File: src/rtl/messbauer_pkg.sv
// Shared definitions for the Mossbauer velocity-sweep sequencer:
// state encoding, minimum channel period and default widths.
package messbauer_pkg;

    typedef enum logic [1:0] {
        IDLE  = 2'd0,
        RUN   = 2'd1,
        DRAIN = 2'd2
    } state_t;

    // Shorter periods would leave no room for both phases of the channel strobe.
    localparam int MIN_PERIOD = 2;

    localparam int DEFAULT_PERIOD_WIDTH  = 16;
    localparam int DEFAULT_CHANNEL_WIDTH = 12;
    localparam int DEFAULT_SWEEP_WIDTH   = 16;

endpackage

File: src/rtl/messbauer_sweep_sequencer_if.sv
// Command, configuration and status signals between the run controller
// and the sweep sequencer.
interface messbauer_sweep_sequencer_if
    import messbauer_pkg::*;
#(
    parameter int PERIOD_WIDTH  = DEFAULT_PERIOD_WIDTH,
    parameter int CHANNEL_WIDTH = DEFAULT_CHANNEL_WIDTH,
    parameter int SWEEP_WIDTH   = DEFAULT_SWEEP_WIDTH
) ();

    logic                     cmd_start;
    logic                     cmd_stop;
    logic [PERIOD_WIDTH-1:0]  cfg_period;
    logic [CHANNEL_WIDTH-1:0] cfg_channels;
    logic [SWEEP_WIDTH-1:0]   cfg_sweeps;

    logic                     channel;
    logic                     start;
    logic [CHANNEL_WIDTH-1:0] channel_index;
    logic [SWEEP_WIDTH-1:0]   sweep_count;
    logic                     busy;
    logic                     done;

    modport master (
        output cmd_start, cmd_stop, cfg_period, cfg_channels, cfg_sweeps,
        input  channel, start, channel_index, sweep_count, busy, done
    );

    modport slave (
        input  cmd_start, cmd_stop, cfg_period, cfg_channels, cfg_sweeps,
        output channel, start, channel_index, sweep_count, busy, done
    );

endinterface

File: src/rtl/messbauer_channel_timer.sv
// Period counter for one velocity channel: produces the registered channel
// strobe and flags the last cycle of the channel.
module messbauer_channel_timer
    import messbauer_pkg::*;
#(
    parameter int PERIOD_WIDTH = DEFAULT_PERIOD_WIDTH
) (
    input  logic                    clk,
    input  logic                    areset_n,
    input  logic                    load,
    input  logic                    count,
    input  logic                    active_next,
    input  logic [PERIOD_WIDTH-1:0] period,
    output logic                    channel,
    output logic                    channel_end
);

    logic [PERIOD_WIDTH-1:0] pc;
    logic [PERIOD_WIDTH-1:0] pc_next;
    logic [PERIOD_WIDTH-1:0] half;

    always_comb begin
        half        = period >> 1;
        channel_end = count && (pc == period - 1'b1);
        pc_next     = pc;
        if (load) begin
            pc_next = '0;
        end else if (count) begin
            pc_next = channel_end ? '0 : pc + 1'b1;
        end
    end

    // The strobe is computed from the next count so it lines up with pc in the same cycle.
    always_ff @(posedge clk) begin
        if (!areset_n) begin
            pc      <= '0;
            channel <= 1'b0;
        end else begin
            pc      <= pc_next;
            channel <= active_next && (pc_next < half);
        end
    end

endmodule

File: src/rtl/messbauer_sweep_sequencer.sv
// Run controller for the Mossbauer velocity sweep: latches the run
// configuration, steps channels and sweeps, and handles stop with drain.
module messbauer_sweep_sequencer
    import messbauer_pkg::*;
#(
    parameter int PERIOD_WIDTH  = DEFAULT_PERIOD_WIDTH,
    parameter int CHANNEL_WIDTH = DEFAULT_CHANNEL_WIDTH,
    parameter int SWEEP_WIDTH   = DEFAULT_SWEEP_WIDTH
) (
    input  logic                      clk,
    input  logic                      areset_n,
    messbauer_sweep_sequencer_if.slave bus
);

    state_t                   state;
    logic [PERIOD_WIDTH-1:0]  p_reg;
    logic [CHANNEL_WIDTH-1:0] n_reg;
    logic [SWEEP_WIDTH-1:0]   s_reg;
    logic [CHANNEL_WIDTH-1:0] ci;
    logic [SWEEP_WIDTH-1:0]   sc;
    logic                     start_reg;
    logic                     busy_reg;
    logic                     done_reg;

    logic                     load;
    logic                     counting;
    logic                     channel_end;
    logic                     last_channel;
    logic                     sweep_end;
    logic                     run_complete;
    logic                     finish;
    logic                     active_next;
    logic [PERIOD_WIDTH-1:0]  p_cfg;
    logic [CHANNEL_WIDTH-1:0] n_cfg;
    logic [PERIOD_WIDTH-1:0]  period_sel;
    logic [CHANNEL_WIDTH-1:0] ci_next;
    logic [SWEEP_WIDTH-1:0]   sc_inc;

    // Out-of-range configuration is clamped before it is latched.
    always_comb begin
        p_cfg = (bus.cfg_period < PERIOD_WIDTH'(MIN_PERIOD)) ?
                PERIOD_WIDTH'(MIN_PERIOD) : bus.cfg_period;
        n_cfg = (bus.cfg_channels == '0) ? CHANNEL_WIDTH'(1) : bus.cfg_channels;
    end

    always_comb begin
        load         = (state == IDLE) && bus.cmd_start;
        counting     = (state == RUN) || (state == DRAIN);
        period_sel   = load ? p_cfg : p_reg;
        last_channel = (ci == n_reg - 1'b1);
        sweep_end    = channel_end && last_channel;
        sc_inc       = sc + 1'b1;
        run_complete = sweep_end && (s_reg != '0) && (sc_inc == s_reg);
        finish       = ((state == RUN) && (run_complete || (bus.cmd_stop && channel_end)))
                     || ((state == DRAIN) && channel_end);
        active_next  = load || (counting && !finish);
        ci_next      = ci;
        if (load) begin
            ci_next = '0;
        end else if (channel_end) begin
            ci_next = last_channel ? '0 : ci + 1'b1;
        end
    end

    messbauer_channel_timer #(
        .PERIOD_WIDTH(PERIOD_WIDTH)
    ) timer (
        .clk         (clk),
        .areset_n    (areset_n),
        .load        (load),
        .count       (counting),
        .active_next (active_next),
        .period      (period_sel),
        .channel     (bus.channel),
        .channel_end (channel_end)
    );

    // A stop that lands on the last cycle of a channel ends the run straight from RUN.
    always_ff @(posedge clk) begin
        if (!areset_n) begin
            state     <= IDLE;
            p_reg     <= '0;
            n_reg     <= '0;
            s_reg     <= '0;
            ci        <= '0;
            sc        <= '0;
            start_reg <= 1'b0;
            busy_reg  <= 1'b0;
            done_reg  <= 1'b0;
        end else begin
            case (state)
                IDLE: begin
                    if (bus.cmd_start) begin
                        p_reg <= p_cfg;
                        n_reg <= n_cfg;
                        s_reg <= bus.cfg_sweeps;
                        sc    <= '0;
                        state <= RUN;
                    end
                end
                RUN: begin
                    if (finish) begin
                        state <= IDLE;
                    end else if (bus.cmd_stop) begin
                        state <= DRAIN;
                    end
                end
                DRAIN: begin
                    if (finish) begin
                        state <= IDLE;
                    end
                end
                default: state <= IDLE;
            endcase

            if (counting && sweep_end) begin
                sc <= sc_inc;
            end
            ci        <= ci_next;
            busy_reg  <= active_next;
            start_reg <= active_next && (ci_next == '0);
            done_reg  <= finish;
        end
    end

    assign bus.start         = start_reg;
    assign bus.busy          = busy_reg;
    assign bus.done          = done_reg;
    assign bus.channel_index = ci;
    assign bus.sweep_count   = sc;

endmodule
File: src/flat_wrapper.sv
// flat-port wrapper written by rule: the top's interface ports become plain ports
module messbauer_sweep_sequencer_flat import messbauer_pkg::*;
#(
    parameter int PERIOD_WIDTH  = DEFAULT_PERIOD_WIDTH,
    parameter int CHANNEL_WIDTH = DEFAULT_CHANNEL_WIDTH,
    parameter int SWEEP_WIDTH   = DEFAULT_SWEEP_WIDTH
)
  (clk, areset_n, bus_cmd_start, bus_cmd_stop, bus_cfg_period, bus_cfg_channels, bus_cfg_sweeps, bus_channel, bus_start, bus_channel_index, bus_sweep_count, bus_busy, bus_done);
  messbauer_sweep_sequencer_if #(.PERIOD_WIDTH(PERIOD_WIDTH), .CHANNEL_WIDTH(CHANNEL_WIDTH), .SWEEP_WIDTH(SWEEP_WIDTH)) bus_i ();
  input  logic clk;
  input  logic areset_n;
  input wire logic [$bits(bus_i.cmd_start)-1:0] bus_cmd_start;
  input wire logic [$bits(bus_i.cmd_stop)-1:0] bus_cmd_stop;
  input wire logic [$bits(bus_i.cfg_period)-1:0] bus_cfg_period;
  input wire logic [$bits(bus_i.cfg_channels)-1:0] bus_cfg_channels;
  input wire logic [$bits(bus_i.cfg_sweeps)-1:0] bus_cfg_sweeps;
  output wire logic [$bits(bus_i.channel)-1:0] bus_channel;
  output wire logic [$bits(bus_i.start)-1:0] bus_start;
  output wire logic [$bits(bus_i.channel_index)-1:0] bus_channel_index;
  output wire logic [$bits(bus_i.sweep_count)-1:0] bus_sweep_count;
  output wire logic [$bits(bus_i.busy)-1:0] bus_busy;
  output wire logic [$bits(bus_i.done)-1:0] bus_done;
  assign bus_i.cmd_start = bus_cmd_start;
  assign bus_i.cmd_stop = bus_cmd_stop;
  assign bus_i.cfg_period = bus_cfg_period;
  assign bus_i.cfg_channels = bus_cfg_channels;
  assign bus_i.cfg_sweeps = bus_cfg_sweeps;
  assign bus_channel = bus_i.channel;
  assign bus_start = bus_i.start;
  assign bus_channel_index = bus_i.channel_index;
  assign bus_sweep_count = bus_i.sweep_count;
  assign bus_busy = bus_i.busy;
  assign bus_done = bus_i.done;
  messbauer_sweep_sequencer #(.PERIOD_WIDTH(PERIOD_WIDTH), .CHANNEL_WIDTH(CHANNEL_WIDTH), .SWEEP_WIDTH(SWEEP_WIDTH)) u_core (.clk(clk), .areset_n(areset_n), .bus(bus_i));
endmodule
File: config.mk
export PLATFORM = ihp-sg13g2
export DESIGN_NAME = messbauer_sweep_sequencer_flat
export DESIGN_NICKNAME = d
export VERILOG_FILES = /design/src/rtl/messbauer_pkg.sv /design/src/rtl/messbauer_sweep_sequencer_if.sv /design/src/rtl/messbauer_channel_timer.sv /design/src/rtl/messbauer_sweep_sequencer.sv /design/src/flat_wrapper.sv
export SDC_FILE = /design/constraint.sdc
export NUM_CORES = 1
export LEC_CHECK = 0
export ABC_AREA = 1
export BUFFER_PORTS_ARGS = -buffer_cell sg13g2_buf_2
export CORE_UTILIZATION = 35
export CTS_CLUSTER_SIZE = 8
export DETAILED_ROUTE_END_ITERATION = 12
export GPL_TIMING_DRIVEN = 0
export RECOVER_POWER = 25
export SYNTH_ARGS = -nofsm -noshare
export SYNTH_HDL_FRONTEND = slang
export SYNTH_SLANG_ARGS = --single-unit
File: constraint.sdc
create_clock -name clk -period 3.3 [get_ports clk]
set_input_delay 0 -clock clk [delete_from_list [all_inputs] [get_ports clk]]
set_output_delay 0 -clock clk [all_outputs]
set_load 0.02 [all_outputs]
* Yosys cells after proc, flatten, opt, wreduce, memory -nomap -nowiden
Index checks and enable logic that the tools add are counted.
Word-level totals: register bits after elaboration 94, word-level logic and storage cells 69
Cells by class: $add $sub $neg 5, $lt $le $gt $ge 2, eq/ne operators 8, mux-type cells 17, reductions and logical operators 26
Operators by type and width (number):
- $mux 16 | 8
- $mux 12 | 4
- $add 16x1->16 const B | 2
- $eq 16x16->1 | 2
- $logic_not 12->1 | 2
- $lt 16x15->1 | 1
- $lt 16x2->1 const B | 1
- $reduce_bool 16->1 | 1
- $sub 16x1->16 const B | 1
- $add 12x1->12 const B | 1
- $eq 12x12->1 | 1
- $logic_and 1x1->1 | 12
- $sub 12x1->12 const B | 1
- $mux 2 | 4
- $pmux 2 s3 | 1
- $logic_or 1x1->1 | 4
- $reduce_and 2->1 | 2
- $reduce_bool 2->1 | 2
- $ne 3x2->1 const B | 1
- $reduce_and 3->1 | 1
- $eq 2x1->1 const B | 1
- $eq 2x2->1 const B | 1
- $logic_not 2->1 | 1
- $ne 2x1->1 const B | 1
- 2 further kinds | 2

* Depth between registers and ports, before layout
Gate-level depths: netlist (run 1).
depth in word-level cells 16, depth in mapped cells 37, depth with buffers taken out 36

* By module
A second synthesis (run 1) with hierarchy kept.
Unflattened totals: cells, all modules 829, area total of the unflattened synthesis 10849.9 um^2
By module, submodules not included:
- messbauer_sweep_sequencer | instances 1, cells an instance 564, area an instance 7905.2 um^2, seq. area each 3772.1 um^2
- messbauer_channel_timer | instances 1, cells an instance 265, area an instance 2944.7 um^2, seq. area each 832.8 um^2

* Least setup slack after synthesis (run 1)
No wires, ideal clock.
kind register to register, start point reg u_core.state[0], end point reg u_core.start_reg, in the netlist u_core.bus.start, library setup time 120 ps, data arrival time 2656 ps, path slack 524 ps, cell stages (with the launch flop) 23, buffers on the path 2, clock period less this slack 2776 ps, path through dfrbpq_1 nor2_2 nand2_2 buf_8 o21ai_1 nand4_1 nor3_1 nand4_1 nor3_1 nand3_1 buf_4 a21oi_1 inv_1 a21oi_2 nand4_1 nor3_2 nand4_1 nor3_2 nand2_1 nor2b_2 nor2_2 nand2_1 nor2_1
On the way: word-level cells in the longest chain between the ends 16
RTL lines:
- start: declaration | RTL line messbauer_sweep_sequencer.sv:15 | state_t state;
- start signal: assignment | RTL line messbauer_sweep_sequencer.sv:81 | state <= IDLE;
- start signal: assignment | RTL line messbauer_sweep_sequencer.sv:98 | state <= RUN;
- start signal: assignment | RTL line messbauer_sweep_sequencer.sv:103 | state <= IDLE;
- $logic_not 2->1 | RTL line messbauer_sweep_sequencer.sv:47 | load = (state == IDLE) && bus.cmd_start;
- $logic_and 1x1->1 | RTL line messbauer_sweep_sequencer.sv:47
- $mux 16 | RTL line messbauer_sweep_sequencer.sv:49 | period_sel = load ? p_cfg : p_reg;
- $sub 16x1->16 | RTL line messbauer_channel_timer.sv:24 | channel_end = count && (pc == period - 1'b1);
- $eq 16x16->1 | RTL line messbauer_channel_timer.sv:24
- $logic_and 1x1->1 | RTL line messbauer_channel_timer.sv:24
- $logic_and 1x1->1 | RTL line messbauer_sweep_sequencer.sv:51 | sweep_end = channel_end && last_channel;
- $logic_and 1x1->1 (2 in a row) | RTL line messbauer_sweep_sequencer.sv:53 | run_complete = sweep_end && (s_reg != '0) && (sc_inc == s_reg);
- $logic_or 1x1->1 | RTL line messbauer_sweep_sequencer.sv:54 | finish = ((state == RUN) && (run_complete || (bus.cmd_stop && channel_end)))
- $logic_and 1x1->1 | RTL line messbauer_sweep_sequencer.sv:54
- $logic_or 1x1->1 | RTL line messbauer_sweep_sequencer.sv:55 | || ((state == DRAIN) && channel_end);
- $logic_not 1->1 | RTL line messbauer_sweep_sequencer.sv:56 | active_next = load || (counting && !finish);
- $logic_and 1x1->1 | RTL line messbauer_sweep_sequencer.sv:56
- $logic_or 1x1->1 | RTL line messbauer_sweep_sequencer.sv:56
- $logic_and 1x1->1 * | RTL line messbauer_sweep_sequencer.sv:121 | start_reg <= active_next && (ci_next == '0);
- end signal: assignment | RTL line messbauer_sweep_sequencer.sv:121
- end: declaration | RTL line messbauer_sweep_sequencer.sv:21 | logic start_reg;
Every way passes the cells marked *; elsewhere a longest branch is shown, timed or not. A chain may end at the register's enable or synchronous reset.

* Worst setup path after layout (run 1)
start point reg u_core.state[1], end point reg u_core.ci[11], in the netlist u_core.bus.channel_index[11]
On the way: word-level cells in the longest chain between the ends 8
RTL lines:
- $logic_not 2->1 | RTL line messbauer_sweep_sequencer.sv:47
- $logic_and 1x1->1 | RTL line messbauer_sweep_sequencer.sv:47
- $mux 16 | RTL line messbauer_sweep_sequencer.sv:49
- $sub 16x1->16 | RTL line messbauer_channel_timer.sv:24
- $eq 16x16->1 | RTL line messbauer_channel_timer.sv:24
- $logic_and 1x1->1 | RTL line messbauer_channel_timer.sv:24
- $mux 12 | RTL line messbauer_sweep_sequencer.sv:60 | end else if (channel_end) begin
- $mux 12 * | RTL line messbauer_sweep_sequencer.sv:58 | if (load) begin
- end signal: assignment | RTL line messbauer_sweep_sequencer.sv:119 | ci <= ci_next;
- end: declaration | RTL line messbauer_sweep_sequencer.sv:19 | logic [CHANNEL_WIDTH-1:0] ci;
Marked as above.

==> flow_metrics.py, run 1 <==
metrics = {
    "setup_path": {
        "slowest_stage": "dfrbpq_2",
        "rr_startpoint": "u_core.state[1]",
        "cp_max_fo": 6,
        "crit_required_ns": 3.47,
        "endpoint_kind": "flip-flop",
        "crit_start": "u_core.state[1]",
        "slowest_delay_ns": 0.19,
        "critical_path_buf_inv_count": 6,
        "r2r-end": "u_core.bus.channel_index[11]",
        "reg2reg_depth": 27,
        "crit_family": "simple AND/OR/NAND/NOR gates",
        "cp.arrival_ns": 3.31,
        "rrSetupSlack_ns": 0.16,
        "critPathLaunchType": "flip-flop",
        "crit_type": "reg -> reg",
    },
    "placed_design": {
        "portBuffers": 78,
        "hpwlAfterDp_mm": 18.0,
        "place_congestion": 0.530,
        "place_inst": 1001,
    },
    "hold_path": {
        "hold_end": "u_core.p_reg[15]",
        "holdCritStartpoint": "bus_cfg_period[15]",
        "min_path_cells": 3,
        "hold_class": "in -> reg",
    },
    "clocking": {
        "clk_path_buf_depth": 2,
        "cts_tree": "done",
        "cts_root_buf": "buf_8",
        "clk_latency_ns": 0.30,
        "cts_sinks": 94,
        "cts.htree.levels": 4,
        "numCtsBuffers": 17,
        "clkTransAtPathRegs_ns": 0.03,
    },
    "sta": {
        "setup-violations-final": 0,
        "slew_violations": 0,
        "rsz0062_at_grt": "yes",
        "holdWs_ns": 0.0264,
        "hold_violations": 0,
        "relSlewSlack_pct": 90.3,
        "fin_skew_ns": 0.00888,
        "fmax_mhz": 319,
        "drv_fanout": 1,
        "min_period_over_period_pct": 95.1,
        "fin_setup_tns_ns": 0,
        "tightest_slew_ns": 0.243,
        "timing.final.crit_period_ns": 3.14,
    },
    "power_and_ir_drop": {
        "p_comb_share_pct": 12.5,
        "max-vdd-ir-drop_mv": 6.86,
        "powerDensity_nw_per_um2": 219,
        "p_leak_nw": 1030,
        "p_int_mw": 2.50,
        "power_frac_seq_pct": 52.5,
        "switchingPower_mw": 0.585,
        "finalPower_mw": 3.09,
        "p_sw_share_pct": 19.0,
        "p_clk_share_pct": 34.9,
    },
    "global_route": {
        "grt_max_degree": 17,
        "grt.overflow.total": 0,
        "grt_use_metal2_pct": 17.5,
        "grt.metal3_usage_pct": 11.1,
        "grt_pass1_vias": 5636,
        "antenna_found_initial": 0,
        "grt_use_metal4_pct": 0.430,
        "grt_pass1_wl_mm": 35.8,
        "grt_usage_pct": 7.05,
        "top_usage_layer": "Metal2",
    },
    "floorplanning": {
        "row_count": 45,
        "top_level_ports": 80,
        "die_w_um": 210,
        "die_h_um": 210,
        "dieArea_um2": 43900,
        "core_um2": 29600,
        "taps": 0,
        "start_util_pct": 36.0,
    },
    "route": {
        "drtIter0Drc": 304,
        "antenna_left": 0,
        "drc": 0,
        "wl_metal2_mm": 12.1,
        "avgViaCountPerCell": 5.20,
        "wl_metal3_mm": 10.2,
        "drt_wl_total_mm": 23.2,
        "firstDrtPassIters": 5,
        "vias": 5756,
        "wire_per_inst_um": 21.0,
        "metal4WireLength_um": 892,
    },
    "synth": {
        "synth_area_leaders": "dfrbpq_1, nand2_1, nor2_1",
        "synthFlopType": "dfrbpq_1",
        "synth_top_area_share_pct": 43.1,
        "syn_avg_cell_area_um2": 13.2,
        "synth_warnings": 1,
        "ys_ff_latch": 94,
        "yosysSeqAreaShare_pct": 43.1,
        "syn_inst": 807,
        "synth_area_um2": 10700,
        "synth.largest_area_cell": "dfrbpq_1",
        "synth_cell_types": 32,
    },
    "final_layout": {
        "drive_above_1_share_pct": 11.8,
        "final_common_cell": "nand2_1",
        "layout_common_cells": "nand2_1, nor2_1, buf_1, inv_1, tiehi",
        "fillCellCount": 1824,
        "syn_to_final_growth_pct": 32.3,
        "n_antenna_cell": 0,
        "final_cells": 1106,
        "final_core_util_pct": 47.6,
        "final_nets": 1154,
    },
    "run_status": {
        "status": "complete, but fails checks",
        "violations": "max-fanout violations",
    },
    "flow_run": {
        "max_cap_viol_count": 0,
    },
}
[per-layer routing]
metal / vias up / part of all wire, %
Metal5: - / 0
Metal4: 0 / 3.8
Metal2: 2488 / 52
Metal3: 124 / 44
Metal1: 3144 / -
[cells in the mapped netlist, types with 2 or more instances]
library cell and number:
a21oi_1 61, a21oi_2 2, a22oi_1 3, and2_1 4, buf_1 29, dfrbpq_1 94, inv_1 105, inv_2 3
nand2_1 139, nand2_2 3, nand2b_1 23, nand3_1 33, nand3b_1 2, nand4_1 23, nor2_1 116, nor2_2 3
nor2b_1 9, nor2b_2 2, nor3_1 15, nor3_2 4, nor4_1 7, o21ai_1 56, xnor2_1 52, xor2_1 11
[power by group through the flow]
stage	Combinational, mW	Clock [mW]	Sequential (mW)
CTS	0.360	1.10	1.62
global route	0.432	1.15	1.62
global placement	0.302	0	1.63
finish	0.387	1.08	1.62
floorplan	0.224	0	1.63
detailed placement	0.319	0	1.64
[timing repair]
| action | 4_1_cts | 5_1_grt |
|---|---|---|
| endpoints found under the setup margin | 30 | 26 |
| pin swaps | 11 | 21 |
| hold buffers | 37 | 1 |
| endpoints found under the hold margin | 32 | 1 |
| setup buffers | 17 | 31 |
| cloned | 0 | 0 |
| resized for setup | 14 | 29 |
[logic make-up after synthesis]
group	synth area share, %
AOI/OAI and AO/OA	10.8
xor gates and xnor gates	8.57
buffers and inverters	7.97
DFF	43.1
other	0.0680
and+or+nand+nor	29.5
[final cells by class]
type | instances | area, um^2 | area share [%]
multi-input combinational | 572 | 5280 | 37.4
sequential | 94 | 4610 | 32.6
timing repair buffer | 187 | 1920 | 13.6
clock buffer | 17 | 749 | 5.31
tie | 94 | 682 | 4.83
inverter | 108 | 606 | 4.29
buffer | 32 | 263 | 1.86
clock inverter | 2 | 10.9 | 0.0771
[worst register-to-register path, stage by stage, from the launching register on]
cell and delay [ns]:
dfrbpq_2 0.19, nor2_2 0.06, nand2_2 0.11, buf_8 0.11
o21ai_1 0.09, buf_2 0.11, nand3_1 0.12, nor3_2 0.16
nand4_1 0.12, buf_2 0.13, buf_8 0.08, xnor2_1 0.12
xnor2_1 0.12, nor2_1 0.08, nand2_2 0.06, nor2_2 0.05
nand3_1 0.13, nor2b_2 0.10, nand4_1 0.11, buf_2 0.11
nor3_2 0.12, nand4_1 0.13, buf_2 0.12, nor3_2 0.12
nand3_1 0.14, nand2b_2 0.05, nand3_1 0.09, nor2_1 0.08
[worst max-delay path by stage]
stage / to / cells past startpoint
floorplan: u_core.bus.start / 22
global placement: u_core.bus.sweep_count[10] / 22
detailed placement: u_core.bus.sweep_count[10] / 25
CTS: u_core.bus.start / 30
global route: u_core.bus.channel_index[11] / 30
finish: u_core.bus.channel_index[11] / 27
[stage by stage]
step	instance area, um^2	setup WS [ns]
final	14100	0.161
after global routing	14100	-0.0796
after CTS	13800	0.0137
after detailed placement	12200	-0.519
after global placement	12100	-0.209
after floorplan	11300	0.524
Power figures use the tool's default switching activity.
==> run 2, diff against run 1 <==
--- a/config.mk
+++ b/config.mk
@@ -14,4 +14,5 @@
 export RECOVER_POWER = 25
 export SYNTH_ARGS = -nofsm -noshare
 export SYNTH_HDL_FRONTEND = slang
+export SYNTH_HIERARCHICAL = 1
 export SYNTH_SLANG_ARGS = --single-unit
==> run 2 against run 1 <==
Against the previous run: the run ends with max-fanout violations, negative setup slack unresolved; wire length rose by 3.1%; count of clock-buffer cells in the layout did not move; area after synthesis rose by 1.7%; sequential cell count did not move; critical path type unchanged.
==> flow_metrics.py, run 2 <==
metrics = {
    "run_status": {
        "status": "complete, but fails checks",
        "violations": "max-fanout violations, negative setup slack",
    },
    "power_and_ir_drop": {
        "power_frac_seq_pct": 51.5,
        "p_clk_share_pct": 34.0,
        "max-vdd-ir-drop_mv": 5.35,
        "p_int_mw": 2.55,
        "p_sw_share_pct": 19.7,
        "p_leak_nw": 1080,
        "p_comb_share_pct": 14.5,
        "powerDensity_nw_per_um2": 217,
        "switchingPower_mw": 0.624,
        "finalPower_mw": 3.17,
    },
    "hold_path": {
        "hold_class": "in -> reg",
        "hold_end": "u_core/state[1]",
        "min_path_cells": 5,
        "holdCritStartpoint": "bus_cmd_start",
    },
    "floorplanning": {
        "start_util_pct": 35.5,
        "dieArea_um2": 44600,
        "die_w_um": 211,
        "top_level_ports": 80,
        "row_count": 46,
        "taps": 0,
        "core_um2": 30500,
        "die_h_um": 211,
    },
    "route": {
        "antenna_left": 0,
        "firstDrtPassIters": 4,
        "wire_per_inst_um": 21.2,
        "drc": 0,
        "avgViaCountPerCell": 5.19,
        "drt_wl_total_mm": 24.0,
        "vias": 5868,
        "drtIter0Drc": 355,
    },
    "sta": {
        "setup-violations-final": 5,
        "setup_slack_ns": -0.616,
        "tightest_slew_ns": 0.357,
        "hold_violations": 0,
        "min_period_over_period_pct": 119,
        "slew_violations": 0,
        "fmax_mhz": 255,
        "drv_fanout": 1,
        "relSlewSlack_pct": 85.8,
        "timing.final.crit_period_ns": 3.92,
        "fin_skew_ns": 0.0109,
        "holdWs_ns": 0.0646,
        "rsz0062_at_grt": "yes",
    },
    "placed_design": {
        "place_inst": 1023,
        "place_congestion": 0.469,
        "preCtsSetupSlack_ns": -1.12,
        "portBuffers": 79,
        "hpwlAfterDp_mm": 18.4,
        "place_area_um2": 12500,
    },
    "setup_path": {
        "rr_startpoint": "u_core/state[0]",
        "r2r-end": "u_core/bus.start",
        "cp_max_fo": 8,
        "slowest_stage": "dfrbpq_2",
        "critical_path_buf_inv_count": 10,
        "crit_type": "reg -> reg",
        "endpoint_kind": "flip-flop",
        "critPathLaunchType": "flip-flop",
        "reg2reg_depth": 43,
        "crit_top_cell": "nor2_2",
        "cp.arrival_ns": 4.09,
        "slowest_delay_ns": 0.19,
        "rrSetupSlack_ns": -0.62,
        "crit_family": "simple AND/OR/NAND/NOR gates",
        "crit_required_ns": 3.48,
    },
    "clocking": {
        "cts_root_buf": "buf_8",
        "numCtsBuffers": 17,
        "clk_latency_ns": 0.30,
        "clk_path_buf_depth": 2,
        "cts.htree.levels": 4,
        "clkTransAtPathRegs_ns": 0.03,
        "cts_sinks": 94,
        "cts_tree": "done",
    },
    "global_route": {
        "grt_usage_pct": 7.09,
        "grt_pass1_vias": 5742,
        "grt_max_degree": 17,
        "grt.overflow.total": 0,
        "grt_pass1_wl_mm": 36.3,
        "antenna_found_initial": 0,
    },
    "final_layout": {
        "layout_common_cells": "nand2_1, inv_1, tiehi, dfrbpq_1, nor2_1",
        "final_common_cell": "nand2_1",
        "n_antenna_cell": 0,
        "final_cells": 1131,
        "syn_to_final_growth_pct": 34.6,
        "fin_area_um2": 14600,
        "drive_above_1_share_pct": 17.2,
        "final_nets": 1179,
    },
    "flow_run": {
        "max_cap_viol_count": 0,
    },
    "synth": {
        "yosysMostFrequentCell": "nand2_1",
        "synth.largest_area_cell": "dfrbpq_1",
        "synth_cell_types": 33,
        "syn_avg_cell_area_um2": 13.1,
        "yosysSeqAreaShare_pct": 42.4,
        "synth_top_area_share_pct": 42.4,
        "synth_area_leaders": "dfrbpq_1, nand2_1, nor2_1",
        "synthFlopType": "dfrbpq_1",
        "synth_area_um2": 10900,
        "synthTopCellsByCount": "nand2_1, inv_1, nor2_1",
        "syn_inst": 829,
        "synth_warnings": 5,
        "ys_ff_latch": 94,
    },
}
## run 2: worst max-delay path by stage
stage | startpoint | to | slack, ns | depth (start not counted)
after floorplan | u_core/state[1] | u_core/bus.start | -0.03 | 37
after global placement | bus_cfg_period[2] | u_core/bus.start | -0.86 | 36
after detailed placement | u_core/state[1] | u_core/bus.start | -1.12 | 38
after CTS | u_core/state[1] | u_core/bus.start | -0.67 | 43
after global routing | u_core/state[0] | u_core/bus.start | -0.92 | 43
final | u_core/state[0] | u_core/bus.start | -0.62 | 43
## run 2: tightest hold or removal path, cell delays in order
cell and delay (ns):
buf_2 0.06, inv_1 0.03, a22oi_1 0.10, a21oi_1 0.08, nor3_1 0.04
## run 2: cell type report
type / instances / area, um^2
repair buffers: 191 / 2100
inverters: 130 / 742
flip-flops and latches: 94 / 4610
clock buffers: 17 / 749
plain buffers: 23 / 303
fillers: 1852 / 15900
clock inverters: 2 / 10.9
tie cells: 94 / 682
multi-input cells: 580 / 5410
## run 2: logic make-up after synthesis
logic type | Yosys count | synth area share, %
buffers and inverters | 153 | 8.50
xor gates and xnor gates | 52 | 6.96
and+or+nand+nor | 415 | 32.3
other | 2 | 0.134
DFF | 94 | 42.4
AOI/OAI and AO/OA | 113 | 9.68
## run 2: metal layers
layer	wire, um	global-route usage [%]	part of all wire, %	vias to the layer above
Metal4	927	0.219	3.9	0
Metal1	-	-	-	3201
Metal5	0	0	0	-
Metal2	13000	17.9	54	2541
Metal3	10100	11.0	42	126
## run 2: timing repair
item,in CTS,in global routing
hold buffers,44,0
pin swaps,8,36
gates resized for setup,18,42
cloned,0,0
setup buffers,8,38
endpoints found under the setup margin,41,27
endpoints found under the hold margin,46,0
## run 2: per-stage QoR
| step | util, % | TNS [ns] |
|---|---|---|
| CTS | 46.1 | -1.89 |
| floorplan | - | -0.0318 |
| global placement | 40.3 | -6.56 |
| global route | 47.8 | -4.05 |
| detailed placement | 40.8 | -13.48 |
| finish | 47.8 | -1.37 |
## run 2: power groups by stage
stage                     Combinational [mW]  Sequential (mW)  Clock, mW
final                                  0.460             1.63       1.08
after global placement                 0.358             1.65          0
after global routing                   0.512             1.64       1.14
after detailed placement               0.374             1.65          0
after CTS                              0.420             1.63       1.10
after floorplan                        0.265             1.65          0
==> run 3, diff against run 2 <==
--- a/config.mk
+++ b/config.mk
@@ -6,7 +6,8 @@
 export NUM_CORES = 1
 export LEC_CHECK = 0
 export ABC_AREA = 1
-export BUFFER_PORTS_ARGS = -buffer_cell sg13g2_buf_2
+export BUFFER_PORTS_ARGS = -buffer_cell sg13g2_buf_4
+export CORE_ASPECT_RATIO = 1.4
 export CORE_UTILIZATION = 35
 export CTS_CLUSTER_SIZE = 8
 export DETAILED_ROUTE_END_ITERATION = 12
==> run 3 against run 2 <==
Against the previous run: utilization increased by 4.3 points; sequential cell count unchanged; first-iteration DRC count increased by 18%; cell area increased by 8.1%; fmax decreased by 0.39%; the flow still finishes with violations (max-fanout violations, negative setup slack); power increased by 3.2%.
==> flow_metrics.py, run 3 (synthesized netlist as in run 2, its figures left out) <==
metrics = {
    "floorplanning": {
        "start_util_pct": 35.8,
        "core_um2": 30300,
        "row_count": 54,
        "die_w_um": 184,
        "taps": 0,
        "top_level_ports": 80,
        "dieArea_um2": 44700,
        "die_h_um": 243,
    },
    "run_status": {
        "violations": "max-fanout violations, negative setup slack",
        "status": "complete, but fails checks",
    },
    "sta": {
        "setup_slack_ns": -0.631,
        "relSlewSlack_pct": 84.0,
        "min_period_over_period_pct": 119,
        "slew_violations": 0,
        "timing.final.crit_period_ns": 3.93,
        "tightest_slew_ns": 0.400,
        "setup-violations-final": 10,
        "hold_violations": 0,
        "drv_fanout": 1,
        "fmax_mhz": 254,
        "fin_setup_tns_ns": -2.63,
        "fin_skew_ns": 0.00465,
        "rsz0062_at_grt": "yes",
    },
    "route": {
        "drt_wl_total_mm": 26.9,
        "vias": 6438,
        "antenna_left": 0,
        "top_layer": "Metal4",
        "metal4WireLength_mm": 1.58,
        "firstDrtPassIters": 6,
        "avgViaCountPerCell": 5.27,
        "drc": 0,
        "drtIter0Drc": 418,
        "wl_metal2_mm": 15.8,
        "wire_per_inst_um": 22.0,
        "wl_metal3_mm": 9.53,
    },
    "clocking": {
        "cts_root_buf": "buf_8",
        "clk_latency_ns": 0.30,
        "cts.htree.levels": 4,
        "cts_sinks": 94,
        "clk_path_buf_depth": 2,
        "numCtsBuffers": 17,
        "cts_tree": "done",
        "clkTransAtPathRegs_ns": 0.03,
    },
    "setup_path": {
        "slowest_delay_ns": 0.20,
        "cp.arrival_ns": 4.11,
        "crit_type": "reg -> reg",
        "crit_top_cell": "nor2_2",
        "crit_required_ns": 3.48,
        "cp_max_fo": 8,
        "slowest_stage": "and3_2",
        "critPathLaunchType": "flip-flop",
        "endpoint_kind": "flip-flop",
    },
    "final_layout": {
        "fillCellCount": 1781,
        "final_nets": 1270,
        "n_antenna_cell": 0,
        "final_common_cell": "buf_1",
        "drive_above_1_share_pct": 17.9,
        "final_core_util_pct": 52.1,
        "layout_common_cells": "buf_1, nand2_1, inv_1, tiehi, dfrbpq_1",
        "syn_to_final_growth_pct": 45.5,
    },
    "global_route": {
        "antenna_found_initial": 0,
        "grt_usage_pct": 8.51,
        "grt_max_degree": 17,
        "grt_pass1_wl_mm": 42.6,
        "grt.overflow.total": 0,
        "grt_pass1_vias": 6424,
    },
    "placed_design": {
        "hpwlAfterDp_mm": 19.2,
        "portBuffers": 79,
        "place_congestion": 0.467,
    },
    "power_and_ir_drop": {
        "powerDensity_nw_per_um2": 207,
        "p_leak_nw": 1000,
        "max-vdd-ir-drop_mv": 6.40,
    },
    "hold_path": {
        "hold_class": "in -> reg",
    },
    "flow_run": {
        "max_cap_viol_count": 0,
    },
}
==> run 3: final timing paths <==
check                                   startpoint          endpoint  slack (ns)  cells after the start
worst min register to register     u_core/n_reg[9]   u_core/n_reg[9]        0.31                      2
worst max-delay path               u_core/state[1]  u_core/bus.start       -0.63                     46
worst max register to register     u_core/state[1]  u_core/bus.start       -0.63                     46
worst min-delay path            bus_cfg_sweeps[14]  u_core/s_reg[14]        0.02                      3
==> run 3: metal layers <==
layer,vias to the layer above,GRT usage (%)
Metal1,3382,-
Metal2,2822,24.1
Metal3,234,10.7
Metal4,0,0.984
Metal5,-,0
==> run 3: critical path: cells and delay by family (launching register included) <==
kind	cells	cell delay, ns
XOR/XNOR	2	0.17
flip-flops	1	0.19
AO/OA/AOI/OAI	2	0.20
AND/OR/NAND/NOR	29	2.43
buffers and inverters	13	0.82
==> run 3: power by group <==
part | internal, mW | switching [mW]
registers | 1.62 | 0.0182
logic | 0.262 | 0.293
clock network | 0.727 | 0.356
==> run 3: what timing repair did <==
item,4_1_cts,5_1_grt
resized for setup,37,51
pin swaps,20,40
endpoints found under the setup margin,42,49
hold endpoints to repair,52,0
setup buffers,164,31
hold buffers,43,0
==> run 3: area by class of cell <==
class	count	area (um^2)	share of cell area (%)
clock buffer	17	749	4.75
multi-input combinational	580	5430	34.4
buffer	23	325	2.06
sequential	94	4610	29.2
tie	94	682	4.32
clock inverter	2	10.9	0.0690
timing repair buffer	282	3240	20.5
inverter	130	748	4.74
==> run 3: through the flow <==
stage | instance area [um^2] | setup WS (ns) | hold slack, ns | std cells | power, mW
after floorplan | 11600 | -0.0318 | 0.0913 | 921 | 1.91
after global routing | 15800 | -0.910 | 0.0189 | 1222 | 3.40
after detailed placement | 12900 | -1.12 | 0.211 | 1023 | 2.04
final | 15800 | -0.631 | 0.0214 | 1222 | 3.27
after CTS | 15800 | -0.522 | 0.00262 | 1248 | 3.27
after global placement | 12700 | -0.905 | 0.211 | 1000 | 2.02
